===== src/rtl/csi_param_decoder.sv =====
`default_nettype none
// ============================================================================
//  Module      : csi_param_decoder
//  Description : Parser for ANSI CSI escape sequences (ESC '[' params final).
//                Accumulates up to NPARAM decimal parameters of PW bits each
//                (saturating) and emits one registered command record per
//                completed sequence. Malformed sequences produce a one-cycle
//                seq_err_o pulse and leave the last command record untouched.
//  Config      : define CSI_PRIVATE_EN to accept a leading '?' after '['
//                and expose cmd_private_o.
//  Ports       : clk, rst          - clock, synchronous active-high reset
//                in_i, in_valid_i  - byte stream, consumed when valid
//                cmd_valid_o       - one-cycle pulse, new record valid
//                cmd_code_o        - final byte of the sequence
//                cmd_nparam_o      - number of parameter fields stored
//                cmd_params_o      - param i at [i*PW +: PW]
//                cmd_overflow_o    - saturation or too many fields
//                cmd_private_o     - '?' prefix seen (CSI_PRIVATE_EN only)
//                seq_err_o         - one-cycle pulse, sequence aborted
//                busy_o            - parser is inside a sequence
//  Revision    : 1.0 - initial release
// ============================================================================
module csi_param_decoder #(
    parameter int NPARAM = 2,
    parameter int PW     = 8
) (
    input  logic                         clk,
    input  logic                         rst,
    input  logic [7:0]                   in_i,
    input  logic                         in_valid_i,
    output logic                         cmd_valid_o,
    output logic [7:0]                   cmd_code_o,
    output logic [$clog2(NPARAM+1)-1:0]  cmd_nparam_o,
    output logic [NPARAM*PW-1:0]         cmd_params_o,
    output logic                         cmd_overflow_o,
`ifdef CSI_PRIVATE_EN
    output logic                         cmd_private_o,
`endif
    output logic                         seq_err_o,
    output logic                         busy_o
);

    localparam int IW = $clog2(NPARAM + 1);

    typedef enum logic [1:0] {
        S_IDLE  = 2'd0,
        S_ESC   = 2'd1,
        S_PARAM = 2'd2
    } state_t;

    state_t                 state_q, state_d;
    logic [PW-1:0]          acc_q [NPARAM];
    logic [PW-1:0]          acc_d [NPARAM];
    logic [IW-1:0]          idx_q, idx_d;
    logic                   seen_q, seen_d;     // any digit or ';' in this sequence
    logic                   ovf_q, ovf_d;

    logic                   cmd_valid_q, cmd_valid_d;
    logic [7:0]             cmd_code_q, cmd_code_d;
    logic [IW-1:0]          cmd_nparam_q, cmd_nparam_d;
    logic [NPARAM*PW-1:0]   cmd_params_q, cmd_params_d;
    logic                   cmd_ovf_q, cmd_ovf_d;
    logic                   seq_err_q, seq_err_d;
`ifdef CSI_PRIVATE_EN
    logic                   first_q, first_d;   // next PARAM byte is the first after '['
    logic                   priv_q, priv_d;
    logic                   cmd_priv_q, cmd_priv_d;
`endif

    // Byte classification
    logic w_is_digit, w_is_semi, w_is_final, w_is_esc;
    assign w_is_digit = (in_i >= 8'h30) && (in_i <= 8'h39);
    assign w_is_semi  = (in_i == 8'h3B);
    assign w_is_final = (in_i >= 8'h40) && (in_i <= 8'h7E);
    assign w_is_esc   = (in_i == 8'h1B);

    // acc*10 + digit, done as shifts at PW+4 bits; the result cannot exceed
    // 10*(2**PW-1)+9 < 2**(PW+4), so any set upper bit means saturation.
    logic [PW-1:0]   w_cur;
    logic [PW+3:0]   w_mul;
    logic            w_sat;
    logic [PW-1:0]   w_newval;

    always_comb begin
        w_cur = '0;
        for (int i = 0; i < NPARAM; i++) begin
            if (idx_q == IW'(i)) begin
                w_cur = acc_q[i];
            end
        end
    end

    assign w_mul    = ({4'b0000, w_cur} << 3) + ({4'b0000, w_cur} << 1)
                    + {{PW{1'b0}}, in_i[3:0]};
    assign w_sat    = |w_mul[PW+3:PW];
    assign w_newval = w_sat ? {PW{1'b1}} : w_mul[PW-1:0];

    // Sequential state
    always_ff @(posedge clk) begin
        if (rst) begin
            state_q      <= S_IDLE;
            for (int i = 0; i < NPARAM; i++) begin
                acc_q[i] <= '0;
            end
            idx_q        <= '0;
            seen_q       <= 1'b0;
            ovf_q        <= 1'b0;
            cmd_valid_q  <= 1'b0;
            cmd_code_q   <= '0;
            cmd_nparam_q <= '0;
            cmd_params_q <= '0;
            cmd_ovf_q    <= 1'b0;
            seq_err_q    <= 1'b0;
`ifdef CSI_PRIVATE_EN
            first_q      <= 1'b0;
            priv_q       <= 1'b0;
            cmd_priv_q   <= 1'b0;
`endif
        end else begin
            state_q      <= state_d;
            for (int i = 0; i < NPARAM; i++) begin
                acc_q[i] <= acc_d[i];
            end
            idx_q        <= idx_d;
            seen_q       <= seen_d;
            ovf_q        <= ovf_d;
            cmd_valid_q  <= cmd_valid_d;
            cmd_code_q   <= cmd_code_d;
            cmd_nparam_q <= cmd_nparam_d;
            cmd_params_q <= cmd_params_d;
            cmd_ovf_q    <= cmd_ovf_d;
            seq_err_q    <= seq_err_d;
`ifdef CSI_PRIVATE_EN
            first_q      <= first_d;
            priv_q       <= priv_d;
            cmd_priv_q   <= cmd_priv_d;
`endif
        end
    end

    // Next-state and record logic
    always_comb begin
        state_d      = state_q;
        for (int i = 0; i < NPARAM; i++) begin
            acc_d[i] = acc_q[i];
        end
        idx_d        = idx_q;
        seen_d       = seen_q;
        ovf_d        = ovf_q;
        cmd_valid_d  = 1'b0;
        cmd_code_d   = cmd_code_q;
        cmd_nparam_d = cmd_nparam_q;
        cmd_params_d = cmd_params_q;
        cmd_ovf_d    = cmd_ovf_q;
        seq_err_d    = 1'b0;
`ifdef CSI_PRIVATE_EN
        first_d      = first_q;
        priv_d       = priv_q;
        cmd_priv_d   = cmd_priv_q;
`endif

        if (in_valid_i) begin
            case (state_q)
                S_IDLE: begin
                    if (w_is_esc) begin
                        state_d = S_ESC;
                    end
                end

                S_ESC: begin
                    if (in_i == 8'h5B) begin
                        state_d = S_PARAM;
                        for (int i = 0; i < NPARAM; i++) begin
                            acc_d[i] = '0;
                        end
                        idx_d   = '0;
                        seen_d  = 1'b0;
                        ovf_d   = 1'b0;
`ifdef CSI_PRIVATE_EN
                        first_d = 1'b1;
                        priv_d  = 1'b0;
`endif
                    end else if (!w_is_esc) begin
                        state_d   = S_IDLE;
                        seq_err_d = 1'b1;
                    end
                end

                S_PARAM: begin
`ifdef CSI_PRIVATE_EN
                    first_d = 1'b0;
`endif
                    if (w_is_digit) begin
                        seen_d = 1'b1;
                        // Fields beyond NPARAM are silently dropped
                        if (idx_q < IW'(NPARAM)) begin
                            for (int i = 0; i < NPARAM; i++) begin
                                if (idx_q == IW'(i)) begin
                                    acc_d[i] = w_newval;
                                end
                            end
                            if (w_sat) begin
                                ovf_d = 1'b1;
                            end
                        end
                    end else if (w_is_semi) begin
                        seen_d = 1'b1;
                        // idx parks at NPARAM once the field budget is exhausted
                        if (idx_q < IW'(NPARAM - 1)) begin
                            idx_d = idx_q + 1'b1;
                        end else begin
                            idx_d = IW'(NPARAM);
                            ovf_d = 1'b1;
                        end
                    end else if (w_is_final) begin
                        state_d     = S_IDLE;
                        cmd_valid_d = 1'b1;
                        cmd_code_d  = in_i;
                        cmd_ovf_d   = ovf_q;
                        for (int i = 0; i < NPARAM; i++) begin
                            cmd_params_d[i*PW +: PW] = acc_q[i];
                        end
                        if (!seen_q) begin
                            cmd_nparam_d = '0;
                        end else if (idx_q >= IW'(NPARAM)) begin
                            cmd_nparam_d = IW'(NPARAM);
                        end else begin
                            cmd_nparam_d = idx_q + 1'b1;
                        end
`ifdef CSI_PRIVATE_EN
                        cmd_priv_d  = priv_q;
`endif
                    end else if (w_is_esc) begin
                        state_d   = S_ESC;
                        seq_err_d = 1'b1;
`ifdef CSI_PRIVATE_EN
                    end else if ((in_i == 8'h3F) && first_q) begin
                        priv_d    = 1'b1;
`endif
                    end else begin
                        state_d   = S_IDLE;
                        seq_err_d = 1'b1;
                    end
                end

                default: begin
                    state_d = S_IDLE;
                end
            endcase
        end
    end

    assign cmd_valid_o    = cmd_valid_q;
    assign cmd_code_o     = cmd_code_q;
    assign cmd_nparam_o   = cmd_nparam_q;
    assign cmd_params_o   = cmd_params_q;
    assign cmd_overflow_o = cmd_ovf_q;
    assign seq_err_o      = seq_err_q;
    assign busy_o         = (state_q != S_IDLE);
`ifdef CSI_PRIVATE_EN
    assign cmd_private_o  = cmd_priv_q;
`endif

endmodule
`default_nettype wire


===== config.mk =====
export PLATFORM = asap7
export DESIGN_NAME = csi_param_decoder
export DESIGN_NICKNAME = d
export VERILOG_FILES = /design/src/rtl/csi_param_decoder.sv
export SDC_FILE = /design/constraint.sdc
export NUM_CORES = 1
export LEC_CHECK = 0
export BUFFER_PORTS_ARGS = -buffer_cell BUFx2_ASAP7_75t_R
export CAP_MARGIN = 5
export CORE_AREA = 1 1 13.7 13.9
export CORNER = BC
export DETAILED_ROUTE_END_ITERATION = 10
export DIE_AREA = 0 0 14.7 14.9
export PLACE_DENSITY = 0.45
export SLEW_MARGIN = 20
export SYNTH_ARGS = -nofsm -noshare
export SYNTH_HDL_FRONTEND = slang
export SYNTH_SLANG_ARGS = --single-unit

===== constraint.sdc =====
# times in ps, capacitances in fF
create_clock -name clk -period 360 [get_ports clk]
set_clock_uncertainty 15 [all_clocks]
set_input_delay 72 -clock clk [delete_from_list [all_inputs] [get_ports clk]]
set_output_delay 72 -clock clk [all_outputs]
set_load 0.5 [all_outputs]

After elaboration in Yosys (flattened, before gate mapping) --
Memories as Yosys holds them, arrays and structs flattened. Index checks and enable logic that the tools add are counted.
Storage, ports and cells: flip-flop bits (word level) 35, latch bits 0, bits in writable memories 16, memory bits (read-only) 0, input bits 11, output and inout port bits 30, logic and storage cells 104, memories 1
Memory list:
- acc_q | depth 2, width 8, read ports 2, clocked after memory_dff 0, wr ports 2, line 52 | logic [PW-1:0] acc_q [NPARAM];
Cells by class: add/subtract/negate cells 3, multipliers 0, div/mod/pow operators 0, magnitude comparators 7, equal/unequal tests 16, shift operators 0, muxes and demuxes 47, bitwise operators 6, reductions and logical operators 14
Operators by type and width (count):
- two-way mux 16 bit | 4
- two-way mux 8 bit | 7
- case mux 16 bit (2 select lines) | 1
- two-way mux 2 bit | 11
- two-way mux 1 bit | 19
- inequality test 3 bit, second input constant | 5
- AND reduction 5 bit | 3
- adder 11 x 9 -> 12 bit | 1
- adder 12 x 4 -> 12 bit | 1
- inequality test 2 bit, second input constant | 5
- equality test 8 x 5 -> 1 bit, second input constant | 1
- equality test 8 x 6 -> 1 bit, second input constant | 1
- equality test 8 x 7 -> 1 bit, second input constant | 1
- >= comparator 8 x 6 -> 1 bit, second input constant | 1
- >= comparator 8 x 7 -> 1 bit, second input constant | 1
- less-or-equal comparator 8 x 6 -> 1 bit, second input constant | 1
- less-or-equal comparator 8 x 7 -> 1 bit, second input constant | 1
- AND reduction 7 bit | 1
- case mux 1 bit (2 select lines) | 3
- case mux 2 bit (3 select lines) | 1
- OR reduction 5 bit | 1
- equality test 2 x 1 -> 1 bit, second input constant | 2
- logical NOT 2 bit | 2
- NOT 1 bit | 4
- 12 further kinds | 15

Depth between registers and ports, before layout --
Gate-level depths: netlist (run 1).
word-level depth 13, mapped depth 19, mapped depth without buffers 15

Least setup slack after synthesis (run 1) --
OpenSTA, ideal clock, no wires.
path type reg-to-reg, start point reg idx_q[0], end point mem acc_q[1][3] (netlist: acc_q[0][11]), library setup time 9.2 ps, arrival time 389.7 ps, data required time 335.8 ps, slack -54.0 ps, cell stages (with the launch flop) 20, path through DFFHQNx1 BUFx6f BUFx12f BUFx12f NAND2x1 OA211x2 XOR2x2 XNOR2x2 FAx1 INVx1 FAx1 AND2x2 AO31x2 AO32x1 OA21x2 OR3x1 AO221x1 BUFx3 OR3x1 AO32x1
RTL lines:
- from (decl) | line 54 | logic [IW-1:0] idx_q, idx_d;
- from (signal assigned) | line 124 | idx_q <= idx_d;
- to (decl) | line 52

==> results of run 1 <==
per-stage QoR:
stage,cell area (um2),cells
floorplan,45.8,380
global placement,51.6,517
detailed placement,51.6,517
CTS,53.0,525
global route,53.0,525
finish,53.0,525
report_power, final:
group	internal [W]	switching [W]
logic	0.00000659	0.0000104
registers	0.000212	0.0000000206
clock network	0.0000748	0.0000787
critical path, stage by stage, from the launching register on:
cell and delay (ps):
DFFHQNx1 41, BUFx6f 17, NAND2x2 5, OA211x2 27, XOR2x2 26, XNOR2x2 26
FAx1 20, INVx1 13, FAx1 26, AND2x2 22, AO31x2 15, AO32x1 20
OA21x2 19, OAI21x1 6, AO221x2 34, OR3x1 25, AO32x1 22
Yosys cell counts, types with 2 or more instances:
master	n	area share
INVx1	67	0.064
XNOR2x2	11	0.039
AO33x2	2	0.0064
OA211x2	31	0.079
AND2x2	16	0.031
FAx1	2	0.0089
MAJx2	2	0.0057
DFFHQNx1	51	0.33
OR3x1	20	0.038
NAND2x1	40	0.077
OAI21x1	6	0.015
XOR2x2	8	0.028
OR4x1	4	0.0089
BUFx3	3	0.0057
BUFx12f	2	0.011
NOR2x1	13	0.025
AO21x1	11	0.021
OA21x2	14	0.031
AND4x1	2	0.0045
AND3x1	13	0.025
OR2x2	15	0.029
AOI211x1	3	0.011
AO32x1	16	0.041
AO221x1	3	0.0096
BUFx2	15	0.024
state kept, by name (all words and copies together) (netlist names):
register,flops
cmd_nparam_o,2
seq_err_o,1
idx_q,2
cmd_params_o,16
cmd_valid_o,1
ovf_q,1
state_q,2
acc_q,16
seen_q,1
cmd_code_o,8
cmd_overflow_o,1
kinds of logic after synthesis:
kind of cell,after synthesis,share of synthesized area
fa+ha+maj,4,0.0147
xor+xnor,20,0.0705
flops,51,0.325
buf+inv,88,0.108
simple gates,125,0.244
compound gates,92,0.237
cell type report:
cell class | instances | area [um2]
clock buffer | 6 | 0.948
clock inverter | 2 | 0.394
fill | 796 | 107
inverter | 67 | 2.93
multi-input combinational | 241 | 26.0
sequential | 51 | 14.9
tap | 94 | 2.74
timing repair buffer | 64 | 5.13
per-layer routing:
layer	vias up	share of wire	GRT usage
M5	0	0.031	0.0193
M2	1765	0.43	0.138
M3	169	0.47	0.113
M4	34	0.062	0.0136
M6	0	0	0
M7	-	0	0
M1	1370	-	-
repair_timing:
item / in CTS / in global routing
pin swaps: 14 / 3
setup endpoints to repair: 17 / 17
gates resized for setup: 1 / 0
how the worst min path moves through the flow:
stage / startpoint / slack, ps / endpoint / depth (start not counted)
final: seen_q$_SDFFE_PP0P_ / 24 / seen_q$_SDFFE_PP0P_ / 1
after global routing: seen_q$_SDFFE_PP0P_ / 26 / seen_q$_SDFFE_PP0P_ / 1
after CTS: seen_q$_SDFFE_PP0P_ / 24 / seen_q$_SDFFE_PP0P_ / 1
after detailed placement: seen_q$_SDFFE_PP0P_ / 23 / seen_q$_SDFFE_PP0P_ / 1
after global placement: seen_q$_SDFFE_PP0P_ / 23 / seen_q$_SDFFE_PP0P_ / 1
after floorplan: seen_q$_SDFFE_PP0P_ / 22 / seen_q$_SDFFE_PP0P_ / 1
==> impl_metrics.csv, run 1 <==
group,metric,value,unit
routing,drt-m2-wl,444,um
worst_hold_path,hp-class,"register to register",
timing,fin_crit_sh,1.07,
critical_path,crit_path_start,"idx_q[0]$_SDFFE_PP0P_",
timing,drv_slew,0,
run_status,status,"finished with violations",
clocking,clk_transition_reported_paths,23,ps
critical_path,path_class,"register to register",
clocking,cts_buffer_depth,2,
routing,num_vias,3338,
die,die-area,219,um2
die,io_pins,41,
logic_synthesis,yosys_warnings,1,
grt,grt_pass1_wl,1590,um
grt,grt_pass1_vias,3120,
routing,wirelength,1030,um
grt,track_usage,0.0583,
final_layout,final_cell_mix,"67 x INVx1, 51 x DFFHQNx1, 40 x BUFx2",
routing,wl_m3,486,um
placed_design,hpwl,795,um
grt,grt_overflow,0,
logic_synthesis,yosysUniqueCellTypes,35,
routing,viasPerCell,6.36,
final_layout,final_common_cell,"INVx1",
final_layout,area_growth,15.9,%
clocking,insertion_delay,46,ps
final_layout,final_nets,443,
final_layout,final_layout_size_suffix_gt1_frac,0.413,
timing,hold_viol_final,0,
clocking,htree_levels,2,
timing,max_freq,2590,MHz
logic_synthesis,avgSynthCellArea,0.120,um2
timing,tns,-408,ps
grt,grt_max_degree,47,
clocking,cts_buffers,5,
clocking,cts-root-buf,"BUFx4",
power_and_ir_drop,total_power,0.000382,W
timing,worstMarginPinSlew,90.1,ps
logic_synthesis,netlist_area,45.7,um2
flow_run,cap_violations,0,
logic_synthesis,synth_seq_area_share,0.325,
clocking,postCtsSetupBuffers,0,
routing,drc_errors,0,
power_and_ir_drop,leakagePower,38.8,nW
routing,wl_m4,64,um
die,die_h,14.9,um
logic_synthesis,synth_ff_type,"DFFHQNx1",
clocking,ctsHoldBuffers,0,
logic_synthesis,ys_ff_latch,51,
routing,firstDrtPassIters,3,
final_layout,num_antenna_cells,0,
power_and_ir_drop,powerDensity,7220,nW/um2
placed_design,gp_congestion,0.552,
timing,period_minus_slack,386,ps
logic_synthesis,netlist_instances,380,
power_and_ir_drop,vdd_ir_drop_max,2.24,mV
placed_design,place_ws,-36.1,ps
timing,timing.slew.headroom,0.719,
critical_path,crit_path_end,"acc_q[0][6]$_SDFFE_PP0P_",
timing,rsz0062_at_grt,"true",
routing,drt_iter0_drc,116,
die,initial_utilization,0.285,
placed_design,io_buffer_count,40,
critical_path,rr_endpoint,"acc_q[0][6]$_SDFFE_PP0P_",
routing,drt-wirelength-per-cell,1.96,um
critical_path,cp_max_fo,8,
timing,hold_slack,23.6,ps
clocking,tritoncts,"built",
logic_synthesis,postSynthNetCount,393,
die,core,160,um2
die,die_x,14.7,um
final_layout,fin_util,0.330,
critical_path,arrival,415,ps
critical_path,ff2ff_path_depth,16,
die,row_count,47,
timing,finalSetupViolCount,17,
run_status,violations,"setup timing",
routing,ant_nets,0,
timing,setup_slack,-26.1,ps
clocking,clock-sinks,51,
critical_path,r2r_slack,-26,ps
critical_path,required,389,ps
critical_path,startpoint_type,"register",
logic_synthesis,async_reset_ff_frac,0,
critical_path,end_kind,"register",
critical_path,timing.rr.start,"idx_q[0]$_SDFFE_PP0P_",
Power figures use the tool's default switching activity.
==> inputs of run 2 (changes only) <==
--- a/config.mk
+++ b/config.mk
@@ -7,11 +7,12 @@
 export LEC_CHECK = 0
 export BUFFER_PORTS_ARGS = -buffer_cell BUFx2_ASAP7_75t_R
 export CAP_MARGIN = 5
-export CORE_AREA = 1 1 13.7 13.9
+export CORE_AREA = 1 1 14.7 14.9
 export CORNER = BC
 export DETAILED_ROUTE_END_ITERATION = 10
-export DIE_AREA = 0 0 14.7 14.9
-export PLACE_DENSITY = 0.45
+export DIE_AREA = 0 0 15.7 15.9
+export PLACE_DENSITY = 0.41
+export SETUP_SLACK_MARGIN = 50.0
 export SLEW_MARGIN = 20
 export SYNTH_ARGS = -nofsm -noshare
 export SYNTH_HDL_FRONTEND = slang
==> impl_metrics.csv, run 2 (synthesis gave the netlist of run 1 again) <==
group,metric,value,unit
run_status,status,"finished with violations",
run_status,violations,"setup timing",
timing,worstMarginPinSlew,82.1,ps
timing,timing.slew.headroom,0.743,
critical_path,required,391,ps
timing,period_minus_slack,387,ps
final_layout,fillers,899,
clocking,cts_buffer_depth,2,
die,core,188,um2
die,initial_utilization,0.243,
placed_design,io_buffer_count,40,
critical_path,timing.rr.start,"idx_q[0]$_SDFFE_PP0P_",
final_layout,final_common_cell,"INVx1",
critical_path,path_class,"register to register",
final_layout,num_antenna_cells,0,
clocking,cts_buffers,5,
routing,num_vias,3432,
routing,viasPerCell,6.38,
final_layout,fin_area,53.9,um2
final_layout,final_cell_mix,"67 x INVx1, 51 x DFFHQNx1, 40 x BUFx2",
worst_hold_path,hp-start,"seen_q$_SDFFE_PP0P_",
timing,rsz0062_at_grt,"true",
die,io_pins,41,
routing,drc_errors,0,
timing,setup_slack,-26.8,ps
routing,ant_nets,0,
routing,wl_m3,536,um
clocking,cts-root-buf,"BUFx4",
placed_design,hpwl,856,um
flow_run,cap_violations,0,
grt,track_usage,0.0555,
routing,firstDrtPassIters,4,
routing,drt_iter0_drc,88,
clocking,ctsHoldBuffers,0,
die,row_count,51,
die,die_h,15.9,um
die,die-area,250,um2
timing,drv_slew,0,
worst_hold_path,whs_endpoint,"seen_q$_SDFFE_PP0P_",
placed_design,gp_congestion,0.537,
critical_path,cp_max_fo,8,
timing,hold_viol_final,0,
grt,grt_max_degree,37,
clocking,tritoncts,"built",
power_and_ir_drop,leakagePower,39.4,nW
worst_hold_path,worstHoldPathCells,1,
routing,drt-m2-wl,472,um
critical_path,arrival,417,ps
routing,wl_m4,65,um
clocking,htree_levels,2,
timing,fin_crit_sh,1.07,
clocking,clk_transition_reported_paths,25,ps
critical_path,end_kind,"register",
final_layout,final_nets,448,
critical_path,ff2ff_path_depth,16,
power_and_ir_drop,vdd_ir_drop_max,2.70,mV
critical_path,r2r_slack,-27,ps
critical_path,rr_endpoint,"acc_q[0][8]$_SDFFE_PP0P_",
placed_design,place_ws,-37.8,ps
placed_design,place_area,52.2,um2
timing,max_freq,2590,MHz
timing,finalSetupViolCount,17,
clocking,clock-sinks,51,
routing,wirelength,1120,um
routing,drt-wirelength-per-cell,2.07,um
grt,grt_overflow,0,
routing,top_layer,"M5",
clocking,insertion_delay,47,ps
power_and_ir_drop,powerDensity,7190,nW/um2
grt,grt_pass1_wl,1680,um
critical_path,startpoint_type,"register",
grt,grt_pass1_vias,3164,
die,die_x,15.7,um
final_layout,area_growth,17.8,%
worst_hold_path,hp-class,"register to register",
final_layout,final_layout_size_suffix_gt1_frac,0.420,
-- run 2: layout make-up --
type	count	area, um2	area share
clock inverter	2	0.642	0.0119
inverter	67	2.93	0.0544
tap	102	2.97	0.0552
sequential	51	14.9	0.276
clock buffer	6	0.948	0.0176
multi-input combinational	241	26.0	0.482
timing repair buffer	69	5.54	0.103
-- run 2: report_power, final --
group	switching, W	internal (W)
clock	0.0000824	0.0000761
combinational	0.0000105	0.00000637
sequential	0.0000000211	0.000212
total	0.0000929	0.000294
-- run 2: worst max path at each step --
stage                          startpoint                   endpoint  slack [ps]  cells after the start
global route        idx_q[0]$_SDFFE_PP0P_   acc_q[0][8]$_SDFFE_PP0P_         -37                     16
CTS                 idx_q[0]$_SDFFE_PP0P_   acc_q[0][3]$_SDFFE_PP0P_         -27                     16
finish              idx_q[0]$_SDFFE_PP0P_   acc_q[0][8]$_SDFFE_PP0P_         -27                     16
floorplan           idx_q[0]$_SDFFE_PP0P_  acc_q[0][14]$_SDFFE_PP0P_         -48                     19
global placement    idx_q[0]$_SDFFE_PP0P_   acc_q[0][0]$_SDFFE_PP0P_         -34                     16
detailed placement  idx_q[0]$_SDFFE_PP0P_   acc_q[0][8]$_SDFFE_PP0P_         -38                     16
-- run 2: repair_timing --
| item | in CTS | in global routing |
|---|---|---|
| pin swaps | 16 | 7 |
| endpoints found under the setup margin | 17 | 17 |
| setup buffers | 1 | 0 |
| resized for setup | 2 | 0 |
-- run 2: worst max-delay path: stages (launching register included) --
cell and delay [ps]:
DFFHQNx1 42, BUFx6f 17, NAND2x1 6, OA211x2 27
XOR2x2 25, XNOR2x2 22, FAx1 16, INVx1 14
FAx1 22, AND2x2 23, AO31x2 14, AO32x1 24
OA21x2 16, OR3x1 19, AO221x2 33, OR3x1 25
AO32x1 22
-- run 2: stage by stage --
step            util  hold WS, ps  power [W]  std cells  TNS, ps
2_1_floorplan      -         21.5   0.000230        380     -769
3_3_place_gp   0.277         22.8   0.000238        529     -547
3_5_place_dp   0.277         22.9   0.000238        529     -596
4_1_cts        0.286         24.3   0.000391        538     -422
5_1_grt        0.286         25.3   0.000398        538     -557
6_report       0.286         24.5   0.000387        538     -403
-- run 2: layer usage --
| layer | GRT usage | up-vias |
|---|---|---|
| M3 | 0.109 | 151 |
| M6 | 0 | 0 |
| M7 | 0 | - |
| M2 | 0.127 | 1863 |
| M5 | 0.0203 | 0 |
| M1 | - | 1381 |
| M4 | 0.0127 | 37 |
==> inputs of run 3 (changes only) <==
--- a/config.mk
+++ b/config.mk
@@ -11,7 +11,7 @@
 export CORNER = BC
 export DETAILED_ROUTE_END_ITERATION = 10
 export DIE_AREA = 0 0 15.7 15.9
-export PLACE_DENSITY = 0.41
+export PLACE_DENSITY = 0.39
 export SETUP_SLACK_MARGIN = 50.0
 export SLEW_MARGIN = 20
 export SYNTH_ARGS = -nofsm -noshare
==> constraint.sdc (replaced) <==
# times in ps, capacitances in fF
create_clock -name clk -period 390 [get_ports clk]
set_clock_uncertainty 15 [all_clocks]
set_input_delay 78 -clock clk [delete_from_list [all_inputs] [get_ports clk]]
set_output_delay 78 -clock clk [all_outputs]
set_load 0.5 [all_outputs]
==> impl_metrics.csv, run 3 (synthesis gave the netlist of run 1 again) <==
group,metric,value,unit
grt,grt_overflow,0,
die,core,188,um2
timing,max_freq,2550,MHz
final_layout,final_nets,441,
run_status,violations,"setup timing",
final_layout,final_layout_size_suffix_gt1_frac,0.413,
routing,num_vias,3364,
critical_path,r2r_slack,-2,ps
critical_path,timing.rr.start,"idx_q[0]$_SDFFE_PP0P_",
critical_path,startpoint_type,"register",
timing,hold_viol_final,0,
critical_path,required,420,ps
routing,firstDrtPassIters,4,
placed_design,io_buffer_count,40,
die,io_pins,41,
routing,wirelength,1100,um
critical_path,crit_path_end,"acc_q[0][11]$_SDFFE_PP0P_",
power_and_ir_drop,powerDensity,6370,nW/um2
clocking,cts_buffer_depth,2,
die,die_h,15.9,um
timing,fin_crit_sh,1.00,
grt,grt_pass1_vias,3069,
die,initial_utilization,0.243,
timing,timing.slew.headroom,0.752,
power_and_ir_drop,pwr-share-clk,0.371,
run_status,status,"finished with violations",
power_and_ir_drop,netSwitchingFraction,0.245,
critical_path,path_class,"register to register",
grt,grt_max_degree,37,
final_layout,area_growth,15.2,%
routing,ant_nets,0,
final_layout,num_antenna_cells,0,
power_and_ir_drop,internal-power,0.000253,W
clocking,insertion_delay,46,ps
power_and_ir_drop,total_power,0.000336,W
routing,drt-wirelength-per-cell,2.08,um
critical_path,crit_path_start,"idx_q[0]$_SDFFE_PP0P_",
clocking,clock-sinks,51,
timing,setup_slack,-1.71,ps
clocking,clk_transition_reported_paths,24,ps
final_layout,fillers,894,
final_layout,regArea,14.9,um2
placed_design,hpwl,843,um
timing,tns,-2.78,ps
critical_path,ff2ff_path_depth,15,
die,row_count,51,
critical_path,end_kind,"register",
critical_path,cp_max_fo,8,
flow_run,cap_violations,0,
timing,drv_slew,0,
timing,worstMarginPinSlew,79.2,ps
final_layout,final_common_cell,"INVx1",
power_and_ir_drop,vdd_ir_drop_max,1.87,mV
worst_hold_path,hp-class,"register to register",
routing,drt_iter0_drc,104,
critical_path,arrival,422,ps
timing,rsz0062_at_grt,"true",
clocking,cts_buffers,5,
grt,track_usage,0.0549,
clocking,tritoncts,"built",
routing,viasPerCell,6.34,
power_and_ir_drop,leakagePower,38.3,nW
timing,finalSetupViolCount,2,
placed_design,gp_congestion,0.553,
clocking,htree_levels,2,
die,die-area,250,um2
worst_hold_path,hp-start,"seen_q$_SDFFE_PP0P_",
grt,grt_pass1_wl,1680,um
final_layout,final_cell_mix,"67 x INVx1, 50 x DFFHQNx1, 40 x BUFx2",
power_and_ir_drop,power_switching,0.0000821,W
final_layout,multi_input_area,26.0,um2
critical_path,rr_endpoint,"acc_q[0][11]$_SDFFE_PP0P_",
timing,period_minus_slack,392,ps
placed_design,place_ws,-15.5,ps
power_and_ir_drop,comb_power_share,0.047,
clocking,cts-root-buf,"BUFx4",
power_and_ir_drop,seqPwrFrac,0.583,
routing,drc_errors,0,
die,die_x,15.7,um
-- run 3: cell types whose count changed in the layout (fill, tap and decap cells not counted), sizes merged --
cell     delta
BUF         -7
CKINVDC     -2
INV         +2
-- run 3: area by class of cell --
class,instances,area share
Timing Repair Buffer,62,0.0947
Clock inverter,2,0.00332
Tap cell,102,0.0565
Sequential cell,51,0.283
Clock buffer,6,0.0141
Inverter,67,0.0556
Multi-Input combinational cell,241,0.493
-- run 3: repair_timing --
| action | CTS | global route |
|---|---|---|
| setup buffers | 0 | 1 |
| hold endpoints to repair | 0 | 0 |
| resized for setup | 3 | 1 |
| hold buffers | 0 | 0 |
| endpoints found under the setup margin | 17 | 17 |
| pin swaps | 15 | 8 |
-- run 3: worst max-delay path, cell delays in order, from the launching register on --
cell and delay (ps):
DFFHQNx2 59, NAND2x1 9, OA211x2 30, XOR2x2 25
XNOR2x2 22, FAx1 18, INVx1 16, FAx1 20
AND2x2 22, AO31x2 12, AO32x1 24, OA21x2 16
OR3x1 20, AO221x2 33, OR3x1 25, AO32x1 23
-- run 3: per-stage QoR --
stage | util | instance area (um2) | std cells | hold WS [ps]
4_1_cts | 0.279 | 52.5 | 530 | 24.0
3_5_place_dp | 0.274 | 51.5 | 522 | 23.2
3_3_place_gp | 0.274 | 51.5 | 522 | 23.0
5_1_grt | 0.280 | 52.7 | 531 | 25.6
2_1_floorplan | - | 45.8 | 380 | 21.5
6_report | 0.280 | 52.7 | 531 | 23.8
-- run 3: power groups by stage --
stage	sequential [W]	combinational, W	clock [W]
2_1_floorplan	0.000204	0.00000902	0
6_report	0.000196	0.0000157	0.000124
4_1_cts	0.000195	0.0000158	0.000127
5_1_grt	0.000196	0.0000163	0.000132
3_5_place_dp	0.000204	0.0000157	0
3_3_place_gp	0.000204	0.0000157	0
-- run 3: how the worst min path moves through the flow --
stage	endpoint	slack, ps	cells after the start
2_1_floorplan	seen_q$_SDFFE_PP0P_	22	1
3_3_place_gp	seen_q$_SDFFE_PP0P_	23	1
3_5_place_dp	seen_q$_SDFFE_PP0P_	23	1
4_1_cts	seen_q$_SDFFE_PP0P_	24	1
5_1_grt	seen_q$_SDFFE_PP0P_	26	1
6_report	seen_q$_SDFFE_PP0P_	24	1
-- run 3: metal layers --
layer	GRT usage	vias up	routed length [um]
M7	0	-	0
M6	0	0	0
M5	0.0202	0	40
M4	0.0144	34	48
M3	0.106	113	524
M2	0.126	1851	489
M1	-	1366	-
